This run uses the ASAP7 PDK with modified .lib files. The gates' delay, capacitance and power values were changed, so the results differ from those of the original ASAP7. The other PDK files (.lef, .gds, wire RC) are unchanged.

==> config.mk <==
export PLATFORM = asap7
export DESIGN_NAME = jx2_ex_alu_resolve_flat
export DESIGN_NICKNAME = d
export VERILOG_FILES = /design/src/rtl/jx2_ex_alu_resolve_if.sv /design/src/rtl/jx2_ex_alu_resolve.sv /design/src/flat_wrapper.sv
export SDC_FILE = /design/constraint.sdc
export NUM_CORES = 1
export LEC_CHECK = 0
export BC_NLDM_LIB_FILES = /design/modified/asap7sc7p5t_AO_RVT_FF_nldm_211120.lib /design/modified/asap7sc7p5t_INVBUF_RVT_FF_nldm_220122.lib /design/modified/asap7sc7p5t_OA_RVT_FF_nldm_211120.lib /design/modified/asap7sc7p5t_SIMPLE_RVT_FF_nldm_211120.lib /design/modified/asap7sc7p5t_SEQ_RVT_FF_nldm_220123.lib
export BUFFER_PORTS_ARGS = -buffer_cell BUFx2_ASAP7_75t_R
export CAP_MARGIN = 10
export CORE_ASPECT_RATIO = 0.75
export CORE_MARGIN = 1
export CORE_UTILIZATION = 25
export CORNER = BC
export CTS_CLUSTER_DIAMETER = 20
export CTS_CLUSTER_SIZE = 24
export DETAILED_ROUTE_END_ITERATION = 6
export GPL_TIMING_DRIVEN = 0
export PLACE_DENSITY = 0.64
export SLEW_MARGIN = 20
export SYNTH_ARGS = -nofsm -noshare
export SYNTH_HDL_FRONTEND = slang
export SYNTH_SLANG_ARGS = --single-unit
==> constraint.sdc <==
# times in ps, capacitances in fF
create_clock -name clock -period 170 [get_ports clock]
set_clock_uncertainty 5 [all_clocks]
set_input_delay 34 -clock clock [delete_from_list [all_inputs] [get_ports clock]]
set_output_delay 34 -clock clock [all_outputs]
set_load 1 [all_outputs]
==> src/rtl/jx2_ex_alu_resolve_if.sv <==
// jx2_ex_alu_resolve_if: request/result bundle for the EX-stage ALU resolve
// block. The adder stage (master) drives the carry-select half-sums and the
// packed results; the resolve block (slave) returns the registered result.
interface jx2_ex_alu_resolve_if;
  logic        validIn;
  logic        holdIn;
  logic        flushIn;
  logic [3:0]  opIn;
  logic        tIn;
  logic [6:0]  regIdRnIn;
  logic        rmSign;
  logic        riSign;
  logic [32:0] addRmRi_A0;
  logic [32:0] addRmRi_A1;
  logic [32:0] addRmRi_B0;
  logic [32:0] addRmRi_B1;
  logic [32:0] subRmRi_A0;
  logic [32:0] subRmRi_A1;
  logic [32:0] subRmRi_B0;
  logic [32:0] subRmRi_B1;
  logic [63:0] aluPAddW;
  logic [63:0] aluPAddL;
  logic [63:0] aluPSubW;
  logic [63:0] aluPSubL;
  logic        validOut;
  logic [6:0]  regIdRnOut;
  logic [63:0] regValRnOut;
  logic        tOut;
  logic        tWrOut;
  logic        xHiOut;

  modport master (
    output validIn, holdIn, flushIn, opIn, tIn, regIdRnIn, rmSign, riSign,
    output addRmRi_A0, addRmRi_A1, addRmRi_B0, addRmRi_B1,
    output subRmRi_A0, subRmRi_A1, subRmRi_B0, subRmRi_B1,
    output aluPAddW, aluPAddL, aluPSubW, aluPSubL,
    input  validOut, regIdRnOut, regValRnOut, tOut, tWrOut, xHiOut
  );

  modport slave (
    input  validIn, holdIn, flushIn, opIn, tIn, regIdRnIn, rmSign, riSign,
    input  addRmRi_A0, addRmRi_A1, addRmRi_B0, addRmRi_B1,
    input  subRmRi_A0, subRmRi_A1, subRmRi_B0, subRmRi_B1,
    input  aluPAddW, aluPAddL, aluPSubW, aluPSubL,
    output validOut, regIdRnOut, regValRnOut, tOut, tWrOut, xHiOut
  );
endinterface

==> src/rtl/jx2_ex_alu_resolve.sv <==
// jx2_ex_alu_resolve: final EX-stage ALU step. Resolves the carry-select
// half-sums into a 64-bit add/sub result, evaluates compares into SR.T and
// registers the writeback (one cycle latency).
// Optional feature macro JX2_ALU_ADDX_EN: enables ADDX/SUBX (ops E/F), a
// two-step 128-bit add/sub carried through an IDLE/HI state machine. When the
// macro is undefined, ops E/F are NOPs and xHiOut is constant 0.
module jx2_ex_alu_resolve (
  input  logic                 clock,
  input  logic                 reset,
  jx2_ex_alu_resolve_if.slave  bus
);

  localparam int DATA_W = 64;
  localparam int HALF_W = 32;

  // Resolve one carry-select chain: {carry-out, 64-bit result}
  function automatic logic [DATA_W:0] carryChain(
    input logic [HALF_W:0] lo0,
    input logic [HALF_W:0] lo1,
    input logic [HALF_W:0] hi0,
    input logic [HALF_W:0] hi1,
    input logic            cIn
  );
    logic [HALF_W:0] lo;
    logic [HALF_W:0] hi;
    lo = cIn ? lo1 : lo0;
    hi = lo[HALF_W] ? hi1 : hi0;
    return {hi[HALF_W], hi[HALF_W-1:0], lo[HALF_W-1:0]};
  endfunction

  // Sign-extend the low word of a result to full width
  function automatic logic signed [DATA_W-1:0] signExtLow(
    input logic [DATA_W-1:0] v
  );
    logic signed [HALF_W-1:0] lo;
    lo = v[HALF_W-1:0];
    return DATA_W'(lo);
  endfunction

  logic              cIn;
  logic [DATA_W:0]   addRes;
  logic [DATA_W:0]   subRes;
  logic [DATA_W-1:0] addSum;
  logic [DATA_W-1:0] subSum;
  logic              addCo;
  logic              subCo;
  logic              ovf;

  logic              validNx;
  logic              tWrNx;
  logic              tNx;
  logic [6:0]        regIdNx;
  logic [DATA_W-1:0] regValNx;

  logic              validP1;
  logic              tWrP1;
  logic              tP1;
  logic [6:0]        regIdP1;
  logic [DATA_W-1:0] regValP1;

`ifdef JX2_ALU_ADDX_EN
  typedef enum logic {IDLE, HI} xState_t;
  xState_t state;
  xState_t stateNx;
  logic    xCarry;
  logic    xCarryNx;
  logic    hiPhase;

  assign hiPhase = (state == HI);
`endif

  // Carry-in selection per opcode
  always_comb begin
    cIn = 1'b0;
    case (bus.opIn)
      4'h2, 4'h5, 4'h6, 4'h7, 4'h9: cIn = 1'b1;
      4'h3:                         cIn = bus.tIn;
      4'h4:                         cIn = ~bus.tIn;
`ifdef JX2_ALU_ADDX_EN
      4'hE:                         cIn = hiPhase ? xCarry : 1'b0;
      4'hF:                         cIn = hiPhase ? xCarry : 1'b1;
`endif
      default:                      cIn = 1'b0;
    endcase
  end

  assign addRes = carryChain(bus.addRmRi_A0, bus.addRmRi_A1,
                             bus.addRmRi_B0, bus.addRmRi_B1, cIn);
  assign subRes = carryChain(bus.subRmRi_A0, bus.subRmRi_A1,
                             bus.subRmRi_B0, bus.subRmRi_B1, cIn);
  assign addSum = addRes[DATA_W-1:0];
  assign addCo  = addRes[DATA_W];
  assign subSum = subRes[DATA_W-1:0];
  assign subCo  = subRes[DATA_W];
  // Signed overflow of Rm - Ri: operand signs differ and result sign left Rm's
  assign ovf    = (bus.rmSign ^ bus.riSign) & (bus.rmSign ^ subSum[DATA_W-1]);

  // Opcode decode, flush handling and next-state selection
  always_comb begin
    validNx  = 1'b0;
    tWrNx    = 1'b0;
    tNx      = tP1;
    regIdNx  = regIdP1;
    regValNx = regValP1;
`ifdef JX2_ALU_ADDX_EN
    stateNx  = state;
    xCarryNx = xCarry;
`endif
    if (bus.flushIn) begin
`ifdef JX2_ALU_ADDX_EN
      stateNx = IDLE;
`endif
    end else if (bus.validIn) begin
`ifdef JX2_ALU_ADDX_EN
      // Any accepted op ends a pending high phase unless it is E/F below
      stateNx = IDLE;
`endif
      case (bus.opIn)
        4'h1: begin validNx = 1'b1; regIdNx = bus.regIdRnIn; regValNx = addSum; end
        4'h2: begin validNx = 1'b1; regIdNx = bus.regIdRnIn; regValNx = subSum; end
        4'h3: begin
          validNx = 1'b1; regIdNx = bus.regIdRnIn; regValNx = addSum;
          tNx = addCo; tWrNx = 1'b1;
        end
        4'h4: begin
          validNx = 1'b1; regIdNx = bus.regIdRnIn; regValNx = subSum;
          tNx = ~subCo; tWrNx = 1'b1;
        end
        4'h5: begin tNx = (subSum == '0); tWrNx = 1'b1; end
        4'h6: begin tNx = (subSum != '0) & (subSum[DATA_W-1] == ovf); tWrNx = 1'b1; end
        4'h7: begin tNx = subCo & (subSum != '0); tWrNx = 1'b1; end
        4'h8: begin validNx = 1'b1; regIdNx = bus.regIdRnIn; regValNx = signExtLow(addSum); end
        4'h9: begin validNx = 1'b1; regIdNx = bus.regIdRnIn; regValNx = signExtLow(subSum); end
        4'hA: begin validNx = 1'b1; regIdNx = bus.regIdRnIn; regValNx = bus.aluPAddW; end
        4'hB: begin validNx = 1'b1; regIdNx = bus.regIdRnIn; regValNx = bus.aluPAddL; end
        4'hC: begin validNx = 1'b1; regIdNx = bus.regIdRnIn; regValNx = bus.aluPSubW; end
        4'hD: begin validNx = 1'b1; regIdNx = bus.regIdRnIn; regValNx = bus.aluPSubL; end
`ifdef JX2_ALU_ADDX_EN
        4'hE: begin
          validNx = 1'b1; regIdNx = bus.regIdRnIn; regValNx = addSum;
          if (hiPhase) begin
            tNx = addCo; tWrNx = 1'b1;
          end else begin
            xCarryNx = addCo; stateNx = HI;
          end
        end
        4'hF: begin
          validNx = 1'b1; regIdNx = bus.regIdRnIn; regValNx = subSum;
          if (hiPhase) begin
            tNx = ~subCo; tWrNx = 1'b1;
          end else begin
            xCarryNx = subCo; stateNx = HI;
          end
        end
`endif
        default: ;
      endcase
    end
  end

  // Output register stage; holdIn freezes everything
  always_ff @(posedge clock or negedge reset) begin
    if (!reset) begin
      validP1  <= 1'b0;
      tWrP1    <= 1'b0;
      tP1      <= 1'b0;
      regIdP1  <= '0;
      regValP1 <= '0;
    end else if (!bus.holdIn) begin
      validP1  <= validNx;
      tWrP1    <= tWrNx;
      tP1      <= tNx;
      regIdP1  <= regIdNx;
      regValP1 <= regValNx;
    end
  end

`ifdef JX2_ALU_ADDX_EN
  // ADDX/SUBX phase register and carry between halves
  always_ff @(posedge clock or negedge reset) begin
    if (!reset) begin
      state  <= IDLE;
      xCarry <= 1'b0;
    end else if (!bus.holdIn) begin
      state  <= stateNx;
      xCarry <= xCarryNx;
    end
  end

  assign bus.xHiOut = hiPhase;
`else
  assign bus.xHiOut = 1'b0;
`endif

  assign bus.validOut    = validP1;
  assign bus.tWrOut      = tWrP1;
  assign bus.tOut        = tP1;
  assign bus.regIdRnOut  = regIdP1;
  assign bus.regValRnOut = regValP1;

endmodule
==> src/flat_wrapper.sv <==
// flat-port wrapper written by rule: the top's interface ports become plain ports
module jx2_ex_alu_resolve_flat 
  (clock, reset, bus_validIn, bus_holdIn, bus_flushIn, bus_opIn, bus_tIn, bus_regIdRnIn, bus_rmSign, bus_riSign, bus_addRmRi_A0, bus_addRmRi_A1, bus_addRmRi_B0, bus_addRmRi_B1, bus_subRmRi_A0, bus_subRmRi_A1, bus_subRmRi_B0, bus_subRmRi_B1, bus_aluPAddW, bus_aluPAddL, bus_aluPSubW, bus_aluPSubL, bus_validOut, bus_regIdRnOut, bus_regValRnOut, bus_tOut, bus_tWrOut, bus_xHiOut);
  jx2_ex_alu_resolve_if bus_i ();
  input  logic clock;
  input  logic reset;
  input wire logic [$bits(bus_i.validIn)-1:0] bus_validIn;
  input wire logic [$bits(bus_i.holdIn)-1:0] bus_holdIn;
  input wire logic [$bits(bus_i.flushIn)-1:0] bus_flushIn;
  input wire logic [$bits(bus_i.opIn)-1:0] bus_opIn;
  input wire logic [$bits(bus_i.tIn)-1:0] bus_tIn;
  input wire logic [$bits(bus_i.regIdRnIn)-1:0] bus_regIdRnIn;
  input wire logic [$bits(bus_i.rmSign)-1:0] bus_rmSign;
  input wire logic [$bits(bus_i.riSign)-1:0] bus_riSign;
  input wire logic [$bits(bus_i.addRmRi_A0)-1:0] bus_addRmRi_A0;
  input wire logic [$bits(bus_i.addRmRi_A1)-1:0] bus_addRmRi_A1;
  input wire logic [$bits(bus_i.addRmRi_B0)-1:0] bus_addRmRi_B0;
  input wire logic [$bits(bus_i.addRmRi_B1)-1:0] bus_addRmRi_B1;
  input wire logic [$bits(bus_i.subRmRi_A0)-1:0] bus_subRmRi_A0;
  input wire logic [$bits(bus_i.subRmRi_A1)-1:0] bus_subRmRi_A1;
  input wire logic [$bits(bus_i.subRmRi_B0)-1:0] bus_subRmRi_B0;
  input wire logic [$bits(bus_i.subRmRi_B1)-1:0] bus_subRmRi_B1;
  input wire logic [$bits(bus_i.aluPAddW)-1:0] bus_aluPAddW;
  input wire logic [$bits(bus_i.aluPAddL)-1:0] bus_aluPAddL;
  input wire logic [$bits(bus_i.aluPSubW)-1:0] bus_aluPSubW;
  input wire logic [$bits(bus_i.aluPSubL)-1:0] bus_aluPSubL;
  output wire logic [$bits(bus_i.validOut)-1:0] bus_validOut;
  output wire logic [$bits(bus_i.regIdRnOut)-1:0] bus_regIdRnOut;
  output wire logic [$bits(bus_i.regValRnOut)-1:0] bus_regValRnOut;
  output wire logic [$bits(bus_i.tOut)-1:0] bus_tOut;
  output wire logic [$bits(bus_i.tWrOut)-1:0] bus_tWrOut;
  output wire logic [$bits(bus_i.xHiOut)-1:0] bus_xHiOut;
  assign bus_i.validIn = bus_validIn;
  assign bus_i.holdIn = bus_holdIn;
  assign bus_i.flushIn = bus_flushIn;
  assign bus_i.opIn = bus_opIn;
  assign bus_i.tIn = bus_tIn;
  assign bus_i.regIdRnIn = bus_regIdRnIn;
  assign bus_i.rmSign = bus_rmSign;
  assign bus_i.riSign = bus_riSign;
  assign bus_i.addRmRi_A0 = bus_addRmRi_A0;
  assign bus_i.addRmRi_A1 = bus_addRmRi_A1;
  assign bus_i.addRmRi_B0 = bus_addRmRi_B0;
  assign bus_i.addRmRi_B1 = bus_addRmRi_B1;
  assign bus_i.subRmRi_A0 = bus_subRmRi_A0;
  assign bus_i.subRmRi_A1 = bus_subRmRi_A1;
  assign bus_i.subRmRi_B0 = bus_subRmRi_B0;
  assign bus_i.subRmRi_B1 = bus_subRmRi_B1;
  assign bus_i.aluPAddW = bus_aluPAddW;
  assign bus_i.aluPAddL = bus_aluPAddL;
  assign bus_i.aluPSubW = bus_aluPSubW;
  assign bus_i.aluPSubL = bus_aluPSubL;
  assign bus_validOut = bus_i.validOut;
  assign bus_regIdRnOut = bus_i.regIdRnOut;
  assign bus_regValRnOut = bus_i.regValRnOut;
  assign bus_tOut = bus_i.tOut;
  assign bus_tWrOut = bus_i.tWrOut;
  assign bus_xHiOut = bus_i.xHiOut;
  jx2_ex_alu_resolve u_core (.clock(clock), .reset(reset), .bus(bus_i));
endmodule
==> asap7_excerpts/config.mk <==
# From asap7/config.mk (excerpt)
# The design's config.mk overrides what is set with ?=.
export DONT_USE_CELLS          = *x1p*_ASAP7* *xp*_ASAP7*
export DONT_USE_CELLS          += SDF* ICG*
export IO_PLACER_H             ?= M4
export IO_PLACER_V             ?= M5
export MIN_ROUTING_LAYER       ?= M2
export MIN_CLK_ROUTING_LAYER   ?= M4
export MAX_ROUTING_LAYER       ?= M7
==> asap7_excerpts/tech.lef <==
# From asap7/lef/asap7_tech_1x_201209.lef (excerpt)
LAYER M1
  TYPE ROUTING ;
  DIRECTION VERTICAL ;
  PITCH 0.036 ;
  WIDTH 0.018 ;
END M1
LAYER M2
  TYPE ROUTING ;
  DIRECTION HORIZONTAL ;
  WIDTH 0.018 ;
  PITCH 0.045 0.036 ;
END M2
LAYER M3
  TYPE ROUTING ;
  DIRECTION VERTICAL ;
  PITCH 0.036 ;
  WIDTH 0.018 ;
END M3
LAYER M4
  TYPE ROUTING ;
  DIRECTION HORIZONTAL ;
  PITCH 0.048 ;
  WIDTH 0.024 ;
END M4
LAYER M5
  TYPE ROUTING ;
  DIRECTION VERTICAL ;
  PITCH 0.048 ;
  WIDTH 0.024 ;
END M5
LAYER M6
  TYPE ROUTING ;
  DIRECTION HORIZONTAL ;
  PITCH 0.064 ;
  WIDTH 0.032 ;
END M6
LAYER M7
  TYPE ROUTING ;
  DIRECTION VERTICAL ;
  PITCH 0.064 ;
  WIDTH 0.032 ;
  TYPE ROUTING ;
  DIRECTION VERTICAL ;
END M7
# From asap7/lef/asap7sc7p5t_28_R_1x_220121a.lef (excerpt)
SITE asap7sc7p5t
  CLASS CORE ;
  SIZE 0.054 BY 0.270 ;
END asap7sc7p5t
==> asap7_excerpts/setRC.tcl <==
# From asap7/setRC.tcl (excerpt)
# Resistance in kohm and capacitance in fF, per um of wire. Final timing uses extracted values instead.
set_layer_rc -layer M2 -resistance 4.62311E-02 -capacitance 1.84542E-01
set_layer_rc -layer M3 -resistance 3.63251E-02 -capacitance 1.53955E-01
set_layer_rc -layer M4 -resistance 2.03083E-02 -capacitance 1.89434E-01
set_layer_rc -layer M5 -resistance 1.93005E-02 -capacitance 1.71593E-01
set_layer_rc -layer M6 -resistance 1.18619E-02 -capacitance 1.76146E-01
set_layer_rc -layer M7 -resistance 1.25311E-02 -capacitance 1.47030E-01
set_wire_rc -signal -resistance 3.23151E-02 -capacitance 1.73323E-01
set_wire_rc -clock -resistance 5.13971E-02 -capacitance 1.44549E-01
==> asap7_excerpts/modified/cells.lib <==
/* modified .lib: these are not the original PDK's values */
/* Excerpt of the modified library that the flow read. It holds, for a selection of cell families,
   the type with the most total area after synthesis (run 1). Some cells of the worst setup path
   after layout (run 1) are included. Delay tables are given for some arcs of that path, cut to the
   rows and columns near its slews and loads. Of an arc's conditions, only those that set its delay
   on the path are kept. Further tables are examples, with their first few index points only. All
   files have the units and conditions of the first. Other cells, attributes and tables are omitted.
   */
/* /design/modified/asap7sc7p5t_AO_RVT_FF_nldm_211120.lib (modified) */
library (asap7sc7p5t_AO_RVT_FF_nldm_211120) {
  delay_model : table_lookup;
  capacitive_load_unit (1,ff);
  leakage_power_unit : "1pW";
  time_unit : "1ps";
  voltage_unit : "1V";
  nom_voltage : 0.77;
  lu_table_template (delay_template_7x7_x1) {
    variable_1 : input_net_transition;
    variable_2 : total_output_net_capacitance;
  }
  power_lut_template (power_template_7x7_x1) {
    variable_1 : input_transition_time;
    variable_2 : total_output_net_capacitance;
  }
  cell (AO21x1_ASAP7_75t_R) {
    area : 0.08748;
    leakage_power () {
      value : 60.6912;
    }
    pin (Y) {
      direction : output;
      function : "(A1 * A2) + (B)";
      timing () {
        related_pin : "A2";
        timing_sense : positive_unate;
        timing_type : combinational;
        cell_rise (delay_template_7x7_x1) {
          index_1 ("5, 10, 20, 40");
          index_2 ("0.72, 1.44, 2.88");
          values ( \
            "6.56696, 7.77028, 9.92573", \
            "7.29969, 8.50136, 10.659", \
            "8.44995, 9.68103, 11.8539", \
            "9.88063, 11.1047, 13.3099" \
          );
        }
      }
      internal_power () {
        related_pin : "B";
        when : "(!A1 * !A2)";
        rise_power (power_template_7x7_x1) {
          index_1 ("5, 10, 20");
          index_2 ("0.72, 1.44, 2.88");
          values ( \
            "0.0884397, 0.0926003, 0.0962085", \
            "0.0841932, 0.0876168, 0.0913514", \
            "0.0817068, 0.0848102, 0.0887543" \
          );
        }
      }
    }
    pin (A1) {
      direction : input;
      capacitance : 0.74401;
    }
    pin (A2) {
      direction : input;
      capacitance : 0.761008;
    }
    pin (B) {
      direction : input;
      capacitance : 0.761356;
    }
  }
}
/* /design/modified/asap7sc7p5t_INVBUF_RVT_FF_nldm_220122.lib (modified) */
library (asap7sc7p5t_INVBUF_RVT_FF_nldm_211120) {
  lu_table_template (delay_template_7x7_x1) {
    variable_1 : input_net_transition;
    variable_2 : total_output_net_capacitance;
  }
  cell (BUFx2_ASAP7_75t_R) {
    area : 0.0729;
    leakage_power () {
      value : 53.0569;
    }
    pin (Y) {
      direction : output;
      function : "A";
      timing () {
        related_pin : "A";
        timing_sense : positive_unate;
        timing_type : combinational;
        cell_fall (delay_template_7x7_x1) {
          index_1 ("5, 10, 20");
          index_2 ("1.44, 2.88, 5.76");
          values ( \
            "9.51052, 11.0799, 13.7889", \
            "10.6734, 12.244, 14.9322", \
            "12.8926, 14.4694, 17.1595" \
          );
        }
      }
    }
    pin (A) {
      direction : input;
      capacitance : 0.565501;
    }
  }
  cell (INVx1_ASAP7_75t_R) {
    area : 0.04374;
    leakage_power () {
      value : 23.1575;
    }
    pin (Y) {
      direction : output;
      function : "!A";
      timing () {
        related_pin : "A";
        timing_sense : negative_unate;
        timing_type : combinational;
        cell_rise (delay_template_7x7_x1) {
          index_1 ("5, 10");
          index_2 ("1.44, 2.88");
          values ( \
            "4.97388, 7.65702", \
            "6.14069, 8.81174" \
          );
        }
      }
    }
    pin (A) {
      direction : input;
      capacitance : 0.642693;
    }
  }
}
/* /design/modified/asap7sc7p5t_OA_RVT_FF_nldm_211120.lib (modified) */
library (asap7sc7p5t_OA_RVT_FF_nldm_211120) {
  lu_table_template (delay_template_7x7_x1) {
    variable_1 : input_net_transition;
    variable_2 : total_output_net_capacitance;
  }
  cell (OA21x2_ASAP7_75t_R) {
    area : 0.10206;
    leakage_power () {
      value : 107.738;
    }
    pin (Y) {
      direction : output;
      function : "(A1 * B) + (A2 * B)";
    }
    pin (A1) {
      direction : input;
      capacitance : 0.667826;
    }
    pin (A2) {
      direction : input;
      capacitance : 0.700369;
    }
    pin (B) {
      direction : input;
      capacitance : 0.687227;
    }
  }
  cell (OA22x2_ASAP7_75t_R) {
    area : 0.1458;
    pin (Y) {
      direction : output;
      function : "(A1 * B1) + (A1 * B2) + (A2 * B1) + (A2 * B2)";
      timing () {
        related_pin : "B2";
        timing_sense : positive_unate;
        timing_type : combinational;
        when : "(A1 * !A2 * !B1)";
        cell_rise (delay_template_7x7_x1) {
          index_1 ("5, 10");
          index_2 ("1.44, 2.88, 5.76");
          values ( \
            "9.99028, 11.5453, 14.2211", \
            "10.5602, 12.1205, 14.7837" \
          );
        }
      }
    }
    pin (A1) {
      direction : input;
      capacitance : 0.659679;
    }
    pin (A2) {
      direction : input;
      capacitance : 0.701558;
    }
    pin (B1) {
      direction : input;
      capacitance : 0.608259;
    }
    pin (B2) {
      direction : input;
      capacitance : 0.667662;
    }
  }
}
/* /design/modified/asap7sc7p5t_SIMPLE_RVT_FF_nldm_211120.lib (modified) */
library (asap7sc7p5t_SIMPLE_RVT_FF_nldm_250407) {
  lu_table_template (delay_template_7x7) {
    variable_1 : input_net_transition;
    variable_2 : total_output_net_capacitance;
  }
  power_lut_template (power_template_7x7) {
    variable_1 : input_transition_time;
    variable_2 : total_output_net_capacitance;
  }
  cell (AND2x2_ASAP7_75t_R) {
    area : 0.08748;
    cell_leakage_power : 80.4228;
    leakage_power () {
      value : 80.4228;
    }
    pin (Y) {
      direction : output;
      function : "(A * B)";
      timing () {
        related_pin : "B";
        timing_sense : positive_unate;
        timing_type : combinational;
        cell_rise (delay_template_7x7) {
          index_1 ("10, 20, 40");
          index_2 ("1.44, 2.88");
          values ( \
            "8.48392, 9.80919", \
            "9.89722, 11.2218", \
            "11.766, 13.1173" \
          );
        }
      }
      internal_power () {
        related_pin : "B";
        rise_power (power_template_7x7) {
          index_1 ("5, 10");
          index_2 ("1.44, 2.88");
          values ( \
            "0.427331, 0.441601", \
            "0.420869, 0.433343" \
          );
        }
      }
    }
    pin (A) {
      direction : input;
      capacitance : 0.695598;
    }
    pin (B) {
      direction : input;
      capacitance : 0.709724;
    }
  }
  cell (NAND2x1_ASAP7_75t_R) {
    area : 0.08748;
    cell_leakage_power : 88.3576;
    leakage_power () {
      value : 88.3576;
    }
    pin (Y) {
      direction : output;
      function : "(!A) + (!B)";
      timing () {
        related_pin : "A";
        timing_sense : negative_unate;
        timing_type : combinational;
        cell_rise (delay_template_7x7) {
          index_1 ("5, 10, 20");
          index_2 ("0.72, 1.44");
          values ( \
            "6.1264, 7.70819", \
            "7.42124, 9.01248", \
            "9.7125, 11.6058" \
          );
        }
      }
    }
    pin (A) {
      direction : input;
      capacitance : 1.00345;
    }
    pin (B) {
      direction : input;
      capacitance : 1.00491;
    }
  }
  cell (NOR2x1_ASAP7_75t_R) {
    area : 0.08748;
    cell_leakage_power : 50.4602;
    leakage_power () {
      value : 50.4602;
    }
    pin (Y) {
      direction : output;
      function : "(!A * !B)";
      timing () {
        related_pin : "A";
        timing_sense : negative_unate;
        timing_type : combinational;
        cell_rise (delay_template_7x7) {
          index_1 ("5, 10");
          index_2 ("0.72, 1.44, 2.88");
          values ( \
            "5.4229, 6.93272, 9.88574", \
            "6.39697, 7.95498, 10.9228" \
          );
        }
      }
    }
    pin (A) {
      direction : input;
      capacitance : 1.23107;
    }
    pin (B) {
      direction : input;
      capacitance : 1.24773;
    }
  }
  cell (OR4x1_ASAP7_75t_R) {
    area : 0.10206;
    cell_leakage_power : 47.1202;
    leakage_power () {
      value : 47.1202;
    }
    pin (Y) {
      direction : output;
      function : "(A) + (B) + (C) + (D)";
      timing () {
        related_pin : "A";
        timing_sense : positive_unate;
        timing_type : combinational;
        cell_rise (delay_template_7x7) {
          index_1 ("5, 10");
          index_2 ("0.72, 1.44, 2.88");
          values ( \
            "5.73939, 6.92442, 9.14685", \
            "6.55945, 7.7459, 9.97483" \
          );
        }
      }
    }
    pin (A) {
      direction : input;
      capacitance : 0.610945;
    }
    pin (B) {
      direction : input;
      capacitance : 0.57069;
    }
    pin (C) {
      direction : input;
      capacitance : 0.569471;
    }
    pin (D) {
      direction : input;
      capacitance : 0.586312;
    }
  }
  cell (TIEHIx1_ASAP7_75t_R) {
    area : 0.04374;
    cell_leakage_power : 1.06376;
    leakage_power () {
      value : 1.06376;
    }
    pin (H) {
      direction : output;
      function : "1";
    }
  }
  cell (XOR2x2_ASAP7_75t_R) {
    area : 0.16038;
    cell_leakage_power : 165.606;
    leakage_power () {
      value : 165.606;
    }
    pin (Y) {
      direction : output;
      function : "(A * !B) + (!A * B)";
      timing () {
        related_pin : "A";
        timing_sense : non_unate;
        timing_type : combinational;
        cell_rise (delay_template_7x7) {
          index_1 ("5, 10, 20");
          index_2 ("1.44, 2.88");
          values ( \
            "11.5007, 12.7879", \
            "12.2313, 13.5205", \
            "13.5018, 14.7921" \
          );
        }
      }
    }
    pin (A) {
      direction : input;
      capacitance : 0.886285;
    }
    pin (B) {
      direction : input;
      capacitance : 0.962749;
    }
  }
}
/* /design/modified/asap7sc7p5t_SEQ_RVT_FF_nldm_220123.lib (modified) */
library (asap7sc7p5t_SEQ_RVT_FF_nldm_220123) {
  lu_table_template (delay_template_7x7) {
    variable_1 : input_net_transition;
    variable_2 : total_output_net_capacitance;
  }
  power_lut_template (passive_power_template_7x1) {
    variable_1 : input_transition_time;
  }
  cell (DFFASRHQNx1_ASAP7_75t_R) {
    area : 0.37908;
    leakage_power () {
      value : 139.19;
    }
    pin (QN) {
      direction : output;
      function : "IQN";
      timing () {
        related_pin : "CLK";
        timing_sense : non_unate;
        timing_type : rising_edge;
        cell_rise (delay_template_7x7) {
          index_1 ("5, 10");
          index_2 ("0.72, 1.44");
          values ( \
            "22.1663, 24.2855", \
            "23.0754, 25.2006" \
          );
        }
      }
    }
    pin (CLK) {
      direction : input;
      capacitance : 0.523278;
      internal_power () {
        when : "(!D * !RESETN * !SETN * !QN)";
        rise_power (passive_power_template_7x1) {
          index_1 ("5, 10");
          values ( \
            "0.297705, 0.293397" \
          );
        }
      }
    }
    pin (D) {
      direction : input;
      capacitance : 0.648366;
    }
    pin (RESETN) {
      direction : input;
      capacitance : 0.835025;
    }
    pin (SETN) {
      direction : input;
      capacitance : 1.21104;
    }
    ff (IQN,IQNN) {
      clear : "!SETN";
      clocked_on : "CLK";
      next_state : "!D";
      preset : "!RESETN";
    }
  }
}
The following results are with the modified .lib, not the original.
After elaboration in Yosys (flattened, before gate mapping)
Cells that the tools add are included.
Word-level totals
  register bits after elaboration: 74
  output and inout bits: 75
  word-level logic and storage cells: 53
  input bits: 539
Operators by class
  eq/ne operators: 14
  reduce and logical (&&, ||, !) cells: 12
  multiplexer cells: 13
  bitwise operators: 9
Operator list (number)
  case mux 64 bit (8 select lines): 1
  2-to-1 mux 33 bit: 4
  logical NOT 64 bit: 1
  nonzero test 64 bit: 1
  == test 4 bit (second input constant): 6
  == test 4 x 3 -> 1 bit (second input constant): 4
  AND reduction 4 bit: 3
  OR reduction 10 bit: 1
  OR reduction 5 bit: 2
  == test 4 x 2 -> 1 bit (second input constant): 2
  nonzero test 8 bit: 1
  2-to-1 mux 1 bit: 6
  case mux 1 bit (5 select lines): 1
  nonzero test 5 bit: 1
  == test 4 x 1 -> 1 bit (second input constant): 1
  inverter 1 bit: 4
  OR reduction 2 bit: 2
  AND 1 bit: 3
  case mux 1 bit (3 select lines): 1
  XOR 1 bit: 2
  == test 1 bit: 1

Longest topological paths before layout
Gate-level depths: netlist (run 1).
  depth in word-level cells: 10
  gate-level depth with buffers: 12
  gate-level depth less buffers: 8

Worst setup path after synthesis (run 1)
Ideal clock, no wire load.
  kind: input port to flip-flop
  start: in bus_opIn[0]
  end: reg u_core.tP1, in the netlist u_core.bus.tOut
  required time: 156.3 ps
  arrival: 160.1 ps
  cell stages on the path: 10
  path slack: -3.8 ps
  path buffers: 2
  cells stage by stage: BUFx6f -> INVx3 -> OA211x2 -> BUFx3 -> OR3x2 -> OR4x1 -> OA211x2 -> OR5x1 -> NOR3x1 -> OA31x2
Between the ends
  word-level cells in the longest chain between the ends: 10
Ends and longest elaborated chain
  start: declaration: line flat_wrapper.sv:10  | input wire logic [$bits(bus_i.opIn)-1:0] bus_opIn;
  == test 4 x 3 -> 1 bit, or another cell as far along: line jx2_ex_alu_resolve.sv:75, jx2_ex_alu_resolve.sv:118
  OR reduction 5 bit: line jx2_ex_alu_resolve.sv:75  | case (bus.opIn)
  case mux 1 bit (3 select lines): line jx2_ex_alu_resolve.sv:75
  2-to-1 mux 33 bit: line jx2_ex_alu_resolve.sv:26  | lo = cIn ? lo1 : lo0;
  2-to-1 mux 33 bit: line jx2_ex_alu_resolve.sv:27  | hi = lo[HALF_W] ? hi1 : hi0;
  XOR 1 bit: line jx2_ex_alu_resolve.sv:96  | assign ovf = (bus.rmSign ^ bus.riSign) & (bus.rmSign ^ subSum[DATA_W-1]);
  AND 1 bit: line jx2_ex_alu_resolve.sv:96
  == test 1 bit: line jx2_ex_alu_resolve.sv:130  | 4'h6: begin tNx = (subSum != '0) & (subSum[DATA_W-1] == ovf); tWrNx = 1'b1; end
  AND 1 bit: line jx2_ex_alu_resolve.sv:130
  case mux 1 bit (5 select lines): line jx2_ex_alu_resolve.sv:118  | case (bus.opIn)
  end signal: assignment: line jx2_ex_alu_resolve.sv:172  | tP1 <= tNx;
  end: declaration: line jx2_ex_alu_resolve.sv:57  | logic tP1;
Parallel ways exist; a longest one is shown, timed or not.
A chain may end at the register's enable or synchronous reset.

Worst setup path after layout (run 1)
  start: in bus_opIn[2]
  end: reg u_core.regValP1[15], in the netlist u_core.bus.regValRnOut[15]
Between the ends
  word-level cells in the longest chain between the ends: 5
Ends and longest elaborated chain
  == test 4 x 3 -> 1 bit, or another cell as far along: line jx2_ex_alu_resolve.sv:75
  OR reduction 5 bit: line jx2_ex_alu_resolve.sv:75
  case mux 1 bit (3 select lines): line jx2_ex_alu_resolve.sv:75
  2-to-1 mux 33 bit: line jx2_ex_alu_resolve.sv:26
  case mux 64 bit (8 select lines): line jx2_ex_alu_resolve.sv:118
  end signal: assignment: line jx2_ex_alu_resolve.sv:174  | regValP1 <= regValNx;
  end: declaration: line jx2_ex_alu_resolve.sv:59  | logic [DATA_W-1:0] regValP1;
Parallel ways exist; a longest one is shown, timed or not.

Use of the excerpt's cells after synthesis (run 1)
Cells by type
  DFFASRHQNx1: number 74, total area 28.052 um2
  AO21x1: number 202, total area 17.671 um2
  AND2x2: number 152, total area 13.297 um2
  BUFx2: number 90, total area 6.561 um2
  OA21x2: number 64, total area 6.532 um2
  OR4x1: number 39, total area 3.980 um2
  INVx1: number 86, total area 3.762 um2
  OA22x2: number 24, total area 3.499 um2
  NOR2x1: number 26, total area 2.274 um2
  NAND2x1: number 6, total area 0.525 um2
  XOR2x2: number 1, total area 0.160 um2
  TIEHIx1: number 1, total area 0.044 um2
  other types (26): number 258, total area 34.832 um2
  total: number 1023, total area 121.189 um2

Slew, load and delay along the final worst setup path (run 1)
Loads are pin plus wire capacitance. Wire resistance can move a delay away from a plain table lookup.
Start of the path
  kind: input port to flip-flop
  arrival at the input port: 34.0 ps
Arc by arc
  BUFx2: arc A to Y, edges fall to fall, input wire delay 0.1 ps, input slew 0.2 ps, load capacitance 2.38 fF, cell delay 9.2 ps, arrival at the output 43.3 ps
  INVx1: arc A to Y, edges fall to rise, input wire delay 0.4 ps, input slew 7.0 ps, load capacitance 1.55 fF, cell delay 5.6 ps, arrival at the output 49.4 ps
  BUFx3: arc A to Y, edges rise to rise, input wire delay 0.1 ps, input slew 8.1 ps, load capacitance 9.81 fF, cell delay 14.5 ps, arrival at the output 63.9 ps
  AO211x2: arc B to Y, edges rise to rise, input wire delay 0.3 ps, input slew 16.9 ps, load capacitance 4.25 fF, cell delay 13.3 ps, arrival at the output 77.6 ps
  AND3x2: arc B to Y, edges rise to rise, input wire delay 0.4 ps, input slew 9.9 ps, load capacitance 8.64 fF, cell delay 16.4 ps, arrival at the output 94.5 ps
  BUFx3: arc A to Y, edges rise to rise, input wire delay 2.2 ps, input slew 19.6 ps, load capacitance 10.13 fF, cell delay 16.3 ps, arrival at the output 113.0 ps
  BUFx2: arc A to Y, edges rise to rise, input wire delay 0.8 ps, input slew 18.2 ps, load capacitance 11.85 fF, cell delay 19.7 ps, arrival at the output 133.4 ps
  AND2x2: arc B to Y, edges rise to rise, input wire delay 5.1 ps, input slew 33.1 ps, load capacitance 0.84 fF, cell delay 10.5 ps, arrival at the output 149.1 ps
  AO21x1: arc B to Y, edges rise to rise, input wire delay 0.1 ps, input slew 3.8 ps, load capacitance 2.47 fF, cell delay 7.7 ps, arrival at the output 156.8 ps
  AO21x1: arc A2 to Y, edges rise to rise, input wire delay 0.6 ps, input slew 10.1 ps, load capacitance 1.92 fF, cell delay 9.1 ps, arrival at the output 166.5 ps
  OA22x2: arc B2 to Y, edges rise to rise, input wire delay 0.3 ps, input slew 8.2 ps, load capacitance 1.13 fF, cell delay 10.0 ps, arrival at the output 176.8 ps
  AO21x1: arc A2 to Y, edges rise to rise, input wire delay 0.1 ps, input slew 4.9 ps, load capacitance 0.90 fF, cell delay 6.8 ps, arrival at the output 183.8 ps
At the end point
  arrival: 183.9 ps
  required time: 186.4 ps
  path slack: 2.5 ps

The following results are with the modified .lib, not the original.
==> metrics.md, run 1 <==
| Metric | Value |
|---|---|
| Status | finished clean |
| Leakage | ~75 nW |
| RSZ-0062 raised after global routing | no |
| DRT Pass-1 Iters | 4 |
| Clock Path Buffers | 2 |
| Largest net degree at the start of global routing | 75 |
| Final worst setup slack | 2.48 ps |
| HPWL reported at the end of detailed placement | 5570 um |
| Worst Path Max Fanout | 10 |
| CTS root buf | BUFx8 |
| H-tree levels | 3 |
| P per Cell Area | 16800 nW/um2 |
| Synthesized area per cell | about 0.12 um2 |
| Total power draw | around 3.0 mW |
| Switching Fraction | 41.5% |
| Final Cycle Share | between 90% and 100% |
| Maximum VDD drop | 0.00697 V |
| Initial Utilization | 25.3% |
| Die area | 578 um2 |
| Post-route cell area | 179 um2 |
| Routed wl M4 | 1130 um |
| Fin. max-slew vios | 0 |
| GR Overflow Total | 0 |
| Clk pin slew, worst setup/hold paths | 11 ps |
| Multi-input logic area | around 82 um2 |
| Via density | slightly below 8 |
| Pint | 1.76 mW |
| Gate Count Post-Synth | 1023 |
| Drt drc | 0 |
| DRT M2 WL | 2370 um |
| Placed instance area | roughly 170 um2 |
| Final setup violation count | 0 |
| Final Instance Count excl. Fillers | 1906 |
| Synth area leaders | DFFASRHQNx1, AO21x1, AND2x2 |
| Min Tclk post-route | between 150 and 200 ps |
| Initial DRC count | 398 |
| FP Rows | 70 |
| Fin. Hold Viols | 0 |
| Post-synth top cells | AO21x1, AND2x2, BUFx2 |
| CP Class | in2reg |
| WL final | roughly 6600 um |
| Number of diodes | 0 |
| Via Count | 14900 |
| Core Box Area | 480 um2 |
| Dpl ws | -38.0 ps |
| Synth-to-layout area growth | 47.7% |
| Clk pwr share | 22.0% |
| Share of the synthesized area in the top cell type | 23.1% |
| Synthesis warning total | 1 |
| Max Fclk | 5.97 GHz |
| Post-Syn Area | 121 um2 |
| Logic gate share of total power | 50.2% |
| Max transition margin | 73.9% |
| Die X | 27.4 um |
| HP Class | in2async |
| Fraction of layout cells with a size suffix above 1 | 59.8% |
| Die H | 21.1 um |
| Maxcap violations | 0 |
| Yosys top cell by area | DFFASRHQNx1 |
| IO buf count | 611 |
| Yosys reg bits | between 70 and 80 |
| Cell variety after synth | 38 |
| Sequential share of power | 27.8% |
| Worst skew pair latency | 31 ps |
| I/O pins | 614 |
| # fillers | 2580 |
| Slew @ Worst Pin | 83.4 ps |
| DRT antenna net count | 0 |
| Total track usage | between 10% and 20% |
| Drt wl/cell | 3.44 um |
| Sink Count | 74 |
| Sum of negative setup slack | 0 ps |
| Asr flop ratio synth | 100% |
| Inst Count DP | approximately 1900 |
| First-pass GRT wire length | slightly below 9000 um |
| Total CTS buffers | 9 |
| Seq. cell area | 28.1 um2 |
| Gp weighted congestion | 0.656 |
| Worst Path Arrival | 184 ps |
| CTS tree | done |
| Nets | 2264 |
| Post-synth top flop | DFFASRHQNx1 |
| Sequential share of the synthesized area | a little under a quarter |
| Most common cell in the netlist | AO21x1 |
| M3 wire len | 2330 um |
| CP Data Required Time | 186 ps |
| Vias in the first global route | roughly 14000 |
| Startpoint Class | input pin |
| Sw power | 1.25 mW |
| Worst setup EP type | register |
[through the flow]
step	hold WS, ps	util (%)
CTS	3.34	37.0
global route	1.85	37.3
floorplan	16.6	-
detailed placement	17.2	36.3
finish	4.00	37.3
global placement	17.1	36.3
[worst paths after layout]
path,start,endpoint,slack [ps],depth (start not counted)
hold / removal,reset,u_core.bus.regValRnOut[27],4,2
setup / recovery,bus_opIn[2],u_core.bus.regValRnOut[15],2,12
max in group asynchronous,reset,u_core.bus.regValRnOut[46],90,4
hold reg to reg,u_core.bus.regValRnOut[33],u_core.bus.regValRnOut[33],17,1
setup reg to reg,u_core.bus.tOut,u_core.bus.tOut,100,3
min in group clock,bus_holdIn,u_core.bus.validOut,5,2
[logic make-up (layout without fill, tap and decap cells)]
kind of cell	after synthesis	after routing	share of synthesized area, %
AOI/OAI and AO/OA	465	465	45.2
xor gates and xnor gates	1	1	0.132
buffers and inverters	186	820	9.35
DFF	74	74	23.1
other	2	75	0.0722
and+or+nand+nor	295	295	22.1
[per-layer routing]
metal | vias up | part of all wire [%] | GRT usage, %
M5 | 6 | 11 | 7.73
M2 | 7552 | 36 | 29.6
M3 | 1629 | 36 | 20.0
M4 | 527 | 17 | 7.93
M6 | 4 | 0 | 0
M7 | - | 0.061 | 0
M1 | 5138 | - | -
[repair_timing]
item                       4_1_cts  5_1_grt
gates cloned                     0        1
setup endpoints to repair       21       41
setup buffers                    0        3
hold buffers                     0        1
pin swaps                        1        1
hold endpoints to repair         0        3
gates resized for setup          4       10
[sequential cells by signal (all words and copies together), names as in the netlist]
register / count
u_core.bus.regValRnOut: 64
u_core.bus.regIdRnOut: 7
u_core.bus.validOut: 1
u_core.bus.tWrOut: 1
u_core.bus.tOut: 1
[cell type report]
class | instances | area share [%]
multi-input combinational | 761 | 45.7
timing repair buffer | 618 | 25.5
sequential | 74 | 15.7
buffer | 98 | 4.38
tap | 176 | 2.87
inverter | 88 | 2.18
tie | 75 | 1.83
clock buffer | 11 | 1.37
clock inverter | 5 | 0.530
[power by group through the flow]
stage	clock network, mW	logic, mW	registers [mW]
finish	0.663	1.51	0.837
global route	0.701	1.58	0.845
CTS	0.677	1.49	0.838
detailed placement	0	1.48	0.848
global placement	0	1.48	0.846
floorplan	0	0.871	0.834
[cells in the final DEF, fill, tap and decap left out, types with 3 or more instances in the layout]
master / n
OR3x1: 15
AO222x2: 32
AO22x1: 12
AND3x1: 36
OA21x2: 64
NOR2x1: 26
OA211x2: 13
BUFx3: 8
AND2x2: 152
AOI211x1: 31
DFFASRHQNx1: 74
BUFx8: 9
OR2x2: 6
OR4x1: 39
BUFx2: 696
OAI21x1: 3
NAND2x1: 6
TIEHIx1: 74
BUFx6f: 8
OA22x2: 24
OR5x1: 5
AOI21x1: 3
AOI22x1: 32
AO221x1: 43
AND4x1: 6
AO21x1: 202
INVx1: 86
[critical path, cell delays in order]
cell and delay (ps):
BUFx2 9, INVx1 6, BUFx3 14, AO211x2 13
AND3x2 16, BUFx3 16, BUFx2 20, AND2x2 11
AO21x1 8, AO21x1 9, OA22x2 10, AO21x1 7
Note: power is estimated with default switching activity, not from simulation.
==> inputs of run 2 (changes only) <==
- GPL_ROUTABILITY_DRIVEN: not set -> 0
- RECOVER_POWER: not set -> 100
The following results are with the modified .lib, not the original.
==> run 2 against run 1 <==
  * Clock-buffer cell count stayed put
  * Global-route usage stayed put
  * Die area stayed put
  * Sequential power hardly changed
  * Via count is 0.85% higher
  * Clock power hardly changed
  * Largest cell class unchanged
  * Cell area is 0.28% lower
  * Fmax is 0.39% lower
==> metrics.md, run 2 (synthesis results as in run 1) <==
| Metric | Value |
|---|---|
| Sw power | 1.25 mW (about the same) |
| Clock Path Buffers | 2 (unchanged) |
| Number of diodes | 0 (unchanged) |
| DRT Pass-1 Iters | 4 (unchanged) |
| Die X | 27.4 um (unchanged) |
| DRT antenna net count | 0 (unchanged) |
| Post-layout util | 37.2% (-0.11 points) |
| Worst skew pair latency | 31 ps (about the same) |
| P per Cell Area | 16900 nW/um2 (+0.15%) |
| Initial DRC count | 456 (+15%) |
| Via Count | 15000 (+0.85%) |
| CP Cell Sequence | BUFx2 -> INVx1 -> BUFx3 -> AO211x2 -> AND3x2 -> BUFx3 -> BUFx2 -> AND2x2 -> AO21x1 -> AO21x1 -> OA22x2 -> AO21x1 |
| HP Class | in2async |
| Fin. Hold Viols | 0 (unchanged) |
| HPWL reported at the end of detailed placement | 5570 um (unchanged) |
| Clk pin slew, worst setup/hold paths | 12 ps (about the same) |
| Leakage | 74.9 nW (-0.48%) |
| Critical path buffer and inverter count | 5 (unchanged) |
| Max FFs per register | 64 (unchanged) |
| Startpoint Class | input pin |
| H-tree levels | 3 (unchanged) |
| Fraction of layout cells with a size suffix above 1 | 59.8% (unchanged) |
| Die area | 578 um2 (unchanged) |
| Sink Count | 74 (unchanged) |
| Synth-to-layout area growth | 47.2% |
| Pint | 1.76 mW (-0.20%) |
| Drt drc | 0 (unchanged) |
| Die H | 21.1 um (unchanged) |
| RSZ-0062 raised after global routing | no |
| Maxcap violations | 0 (unchanged) |
| Total power draw | 3.01 mW (-0.13%) |
| Slowest cell on crit path | BUFx2 |
| Maximum VDD drop | 0.00693 V (-0.50%) |
| CTS tree | done |
| CP peak stage delay | 20 ps (about the same) |
| Final Instance Count excl. Fillers | 1906 (unchanged) |
| Nets | 2264 (unchanged) |
| Status | finished clean |
| Worst Path Max Fanout | 10 (unchanged) |
| GR Overflow Total | 0 (unchanged) |
| Max Fclk | 5.95 GHz (-0.39%) |
| Fin. max-slew vios | 0 (unchanged) |
| CP Data Required Time | 186 ps (about the same) |
| Largest net degree at the start of global routing | 75 (unchanged) |
| Initial Utilization | 25.3% (unchanged) |
| FP Rows | 70 (unchanged) |
| Final setup violation count | 0 (unchanged) |
| Switching Fraction | 41.6% (+0.043 points) |
| CTS root buf | BUFx8 |
| IO buf count | 611 (unchanged) |
| Total track usage | 13.1% (unchanged) |
| Core Box Area | 480 um2 (unchanged) |
| Inst Count DP | 1883 (unchanged) |
| Worst setup EP type | register |
| First-pass GRT wire length | 8840 um (unchanged) |
| Max transition margin | 57.7% (-16 points) |
| WL final | 6570 um (+0.18%) |
| Most common cell after layout, fill and taps aside | BUFx2 |
| Sequential share of power | 27.8% (about the same) |
| Worst Path Arrival | 185 ps (about the same) |
| CP Class | in2reg |
| I/O pins | 614 (unchanged) |
| Via density | 7.86 (+0.85%) |
| Most frequent cells in the layout | BUFx2, AO21x1, AND2x2, INVx1 |
| Drt wl/cell | 3.45 um (+0.18%) |
| Min Tclk post-route | 168 ps (+0.659 ps) |
| Logic gate share of total power | 50.2% (about the same) |
| Clk pwr share | 22.0% (about the same) |
| Cell mode on critical path | AO21x1 |
| Vias in the first global route | 14000 (unchanged) |
| Reg2reg setup slack | 100 ps (about the same) |
| Slew @ Worst Pin | 135 ps (+52.0 ps) |
| Total CTS buffers | 9 (unchanged) |
| Final Cycle Share | 98.9% (+0.39 points) |
| Critical path's top delay family | buffers and inverters |
==> run 2: cell types whose count changed in the layout (fill, tap and decap cells not counted) <==
cell / delta
BUFx3: -1
BUFx16f: -2
BUFx2: +3
==> run 2: power by group through the flow <==
stage	combinational [mW]	clock, mW	sequential (mW)
floorplan	0.871	0	0.834
global placement	1.48	0	0.846
detailed placement	1.48	0	0.848
CTS	1.49	0.677	0.838
global route	1.58	0.701	0.845
finish	1.51	0.661	0.837
==> run 2: worst paths after layout <==
path | from | to | depth (start not counted)
setup / recovery | bus_opIn[2] | u_core.bus.regValRnOut[15] | 12
hold / removal | reset | u_core.bus.regValRnOut[27] | 2
setup reg to reg | u_core.bus.tOut | u_core.bus.tOut | 3
hold reg to reg | u_core.bus.regValRnOut[39] | u_core.bus.regValRnOut[39] | 1
max in group asynchronous | reset | u_core.bus.regValRnOut[44] | 4
min in group clock | bus_holdIn | u_core.bus.validOut | 2
==> run 2: timing repair <==
action                                  CTS  global route
setup buffers                             0             3
pin swaps                                 1             1
gates cloned                              0             1
hold buffers                              0             1
endpoints found under the setup margin   21            41
resized for setup                         4            10
endpoints found under the hold margin     0             3
==> run 2: worst register-to-register path: stages, from the launching register on <==
cell and delay, ps:
DFFASRHQNx1 27, NAND2x1 8, OA21x2 10, OA31x2 13
==> run 2: through the flow <==
| stage | setup WS [ps] | instance area, um2 | TNS, ps | hold WS, ps |
|---|---|---|---|---|
| after floorplan | -2.00 | 124 | -59.3 | 16.6 |
| after global placement | -38.0 | 174 | -1924 | 17.1 |
| after detailed placement | -38.0 | 174 | -1954 | 17.2 |
| after CTS | 0.213 | 178 | 0 | 3.34 |
| after global routing | 0.396 | 178 | 0 | 0.782 |
| final | 1.82 | 178 | 0 | 2.54 |
==> run 2: routing by layer <==
layer  wire (um)  vias to the layer above  track usage [%]
M1             -                     5138                -
M2          2390                     7649             29.6
M3          2330                     1651             20.0
M4          1120                      539             7.93
M5           733                        2             7.73
M6             0                        4                0
M7             2                        -                0
==> run 2: layout make-up <==
| cell class | instances | area, um2 |
|---|---|---|
| fillers | 2585 | 301 |
| well taps | 176 | 5.13 |
| clock buffers | 11 | 2.45 |
| tie cells | 75 | 3.28 |
| flip-flops and latches | 74 | 28.1 |
| plain buffers | 98 | 7.81 |
| inverters | 88 | 3.89 |
| multi-input cells | 761 | 81.7 |
| clock inverters | 5 | 0.948 |
| repair buffers | 618 | 45.2 |
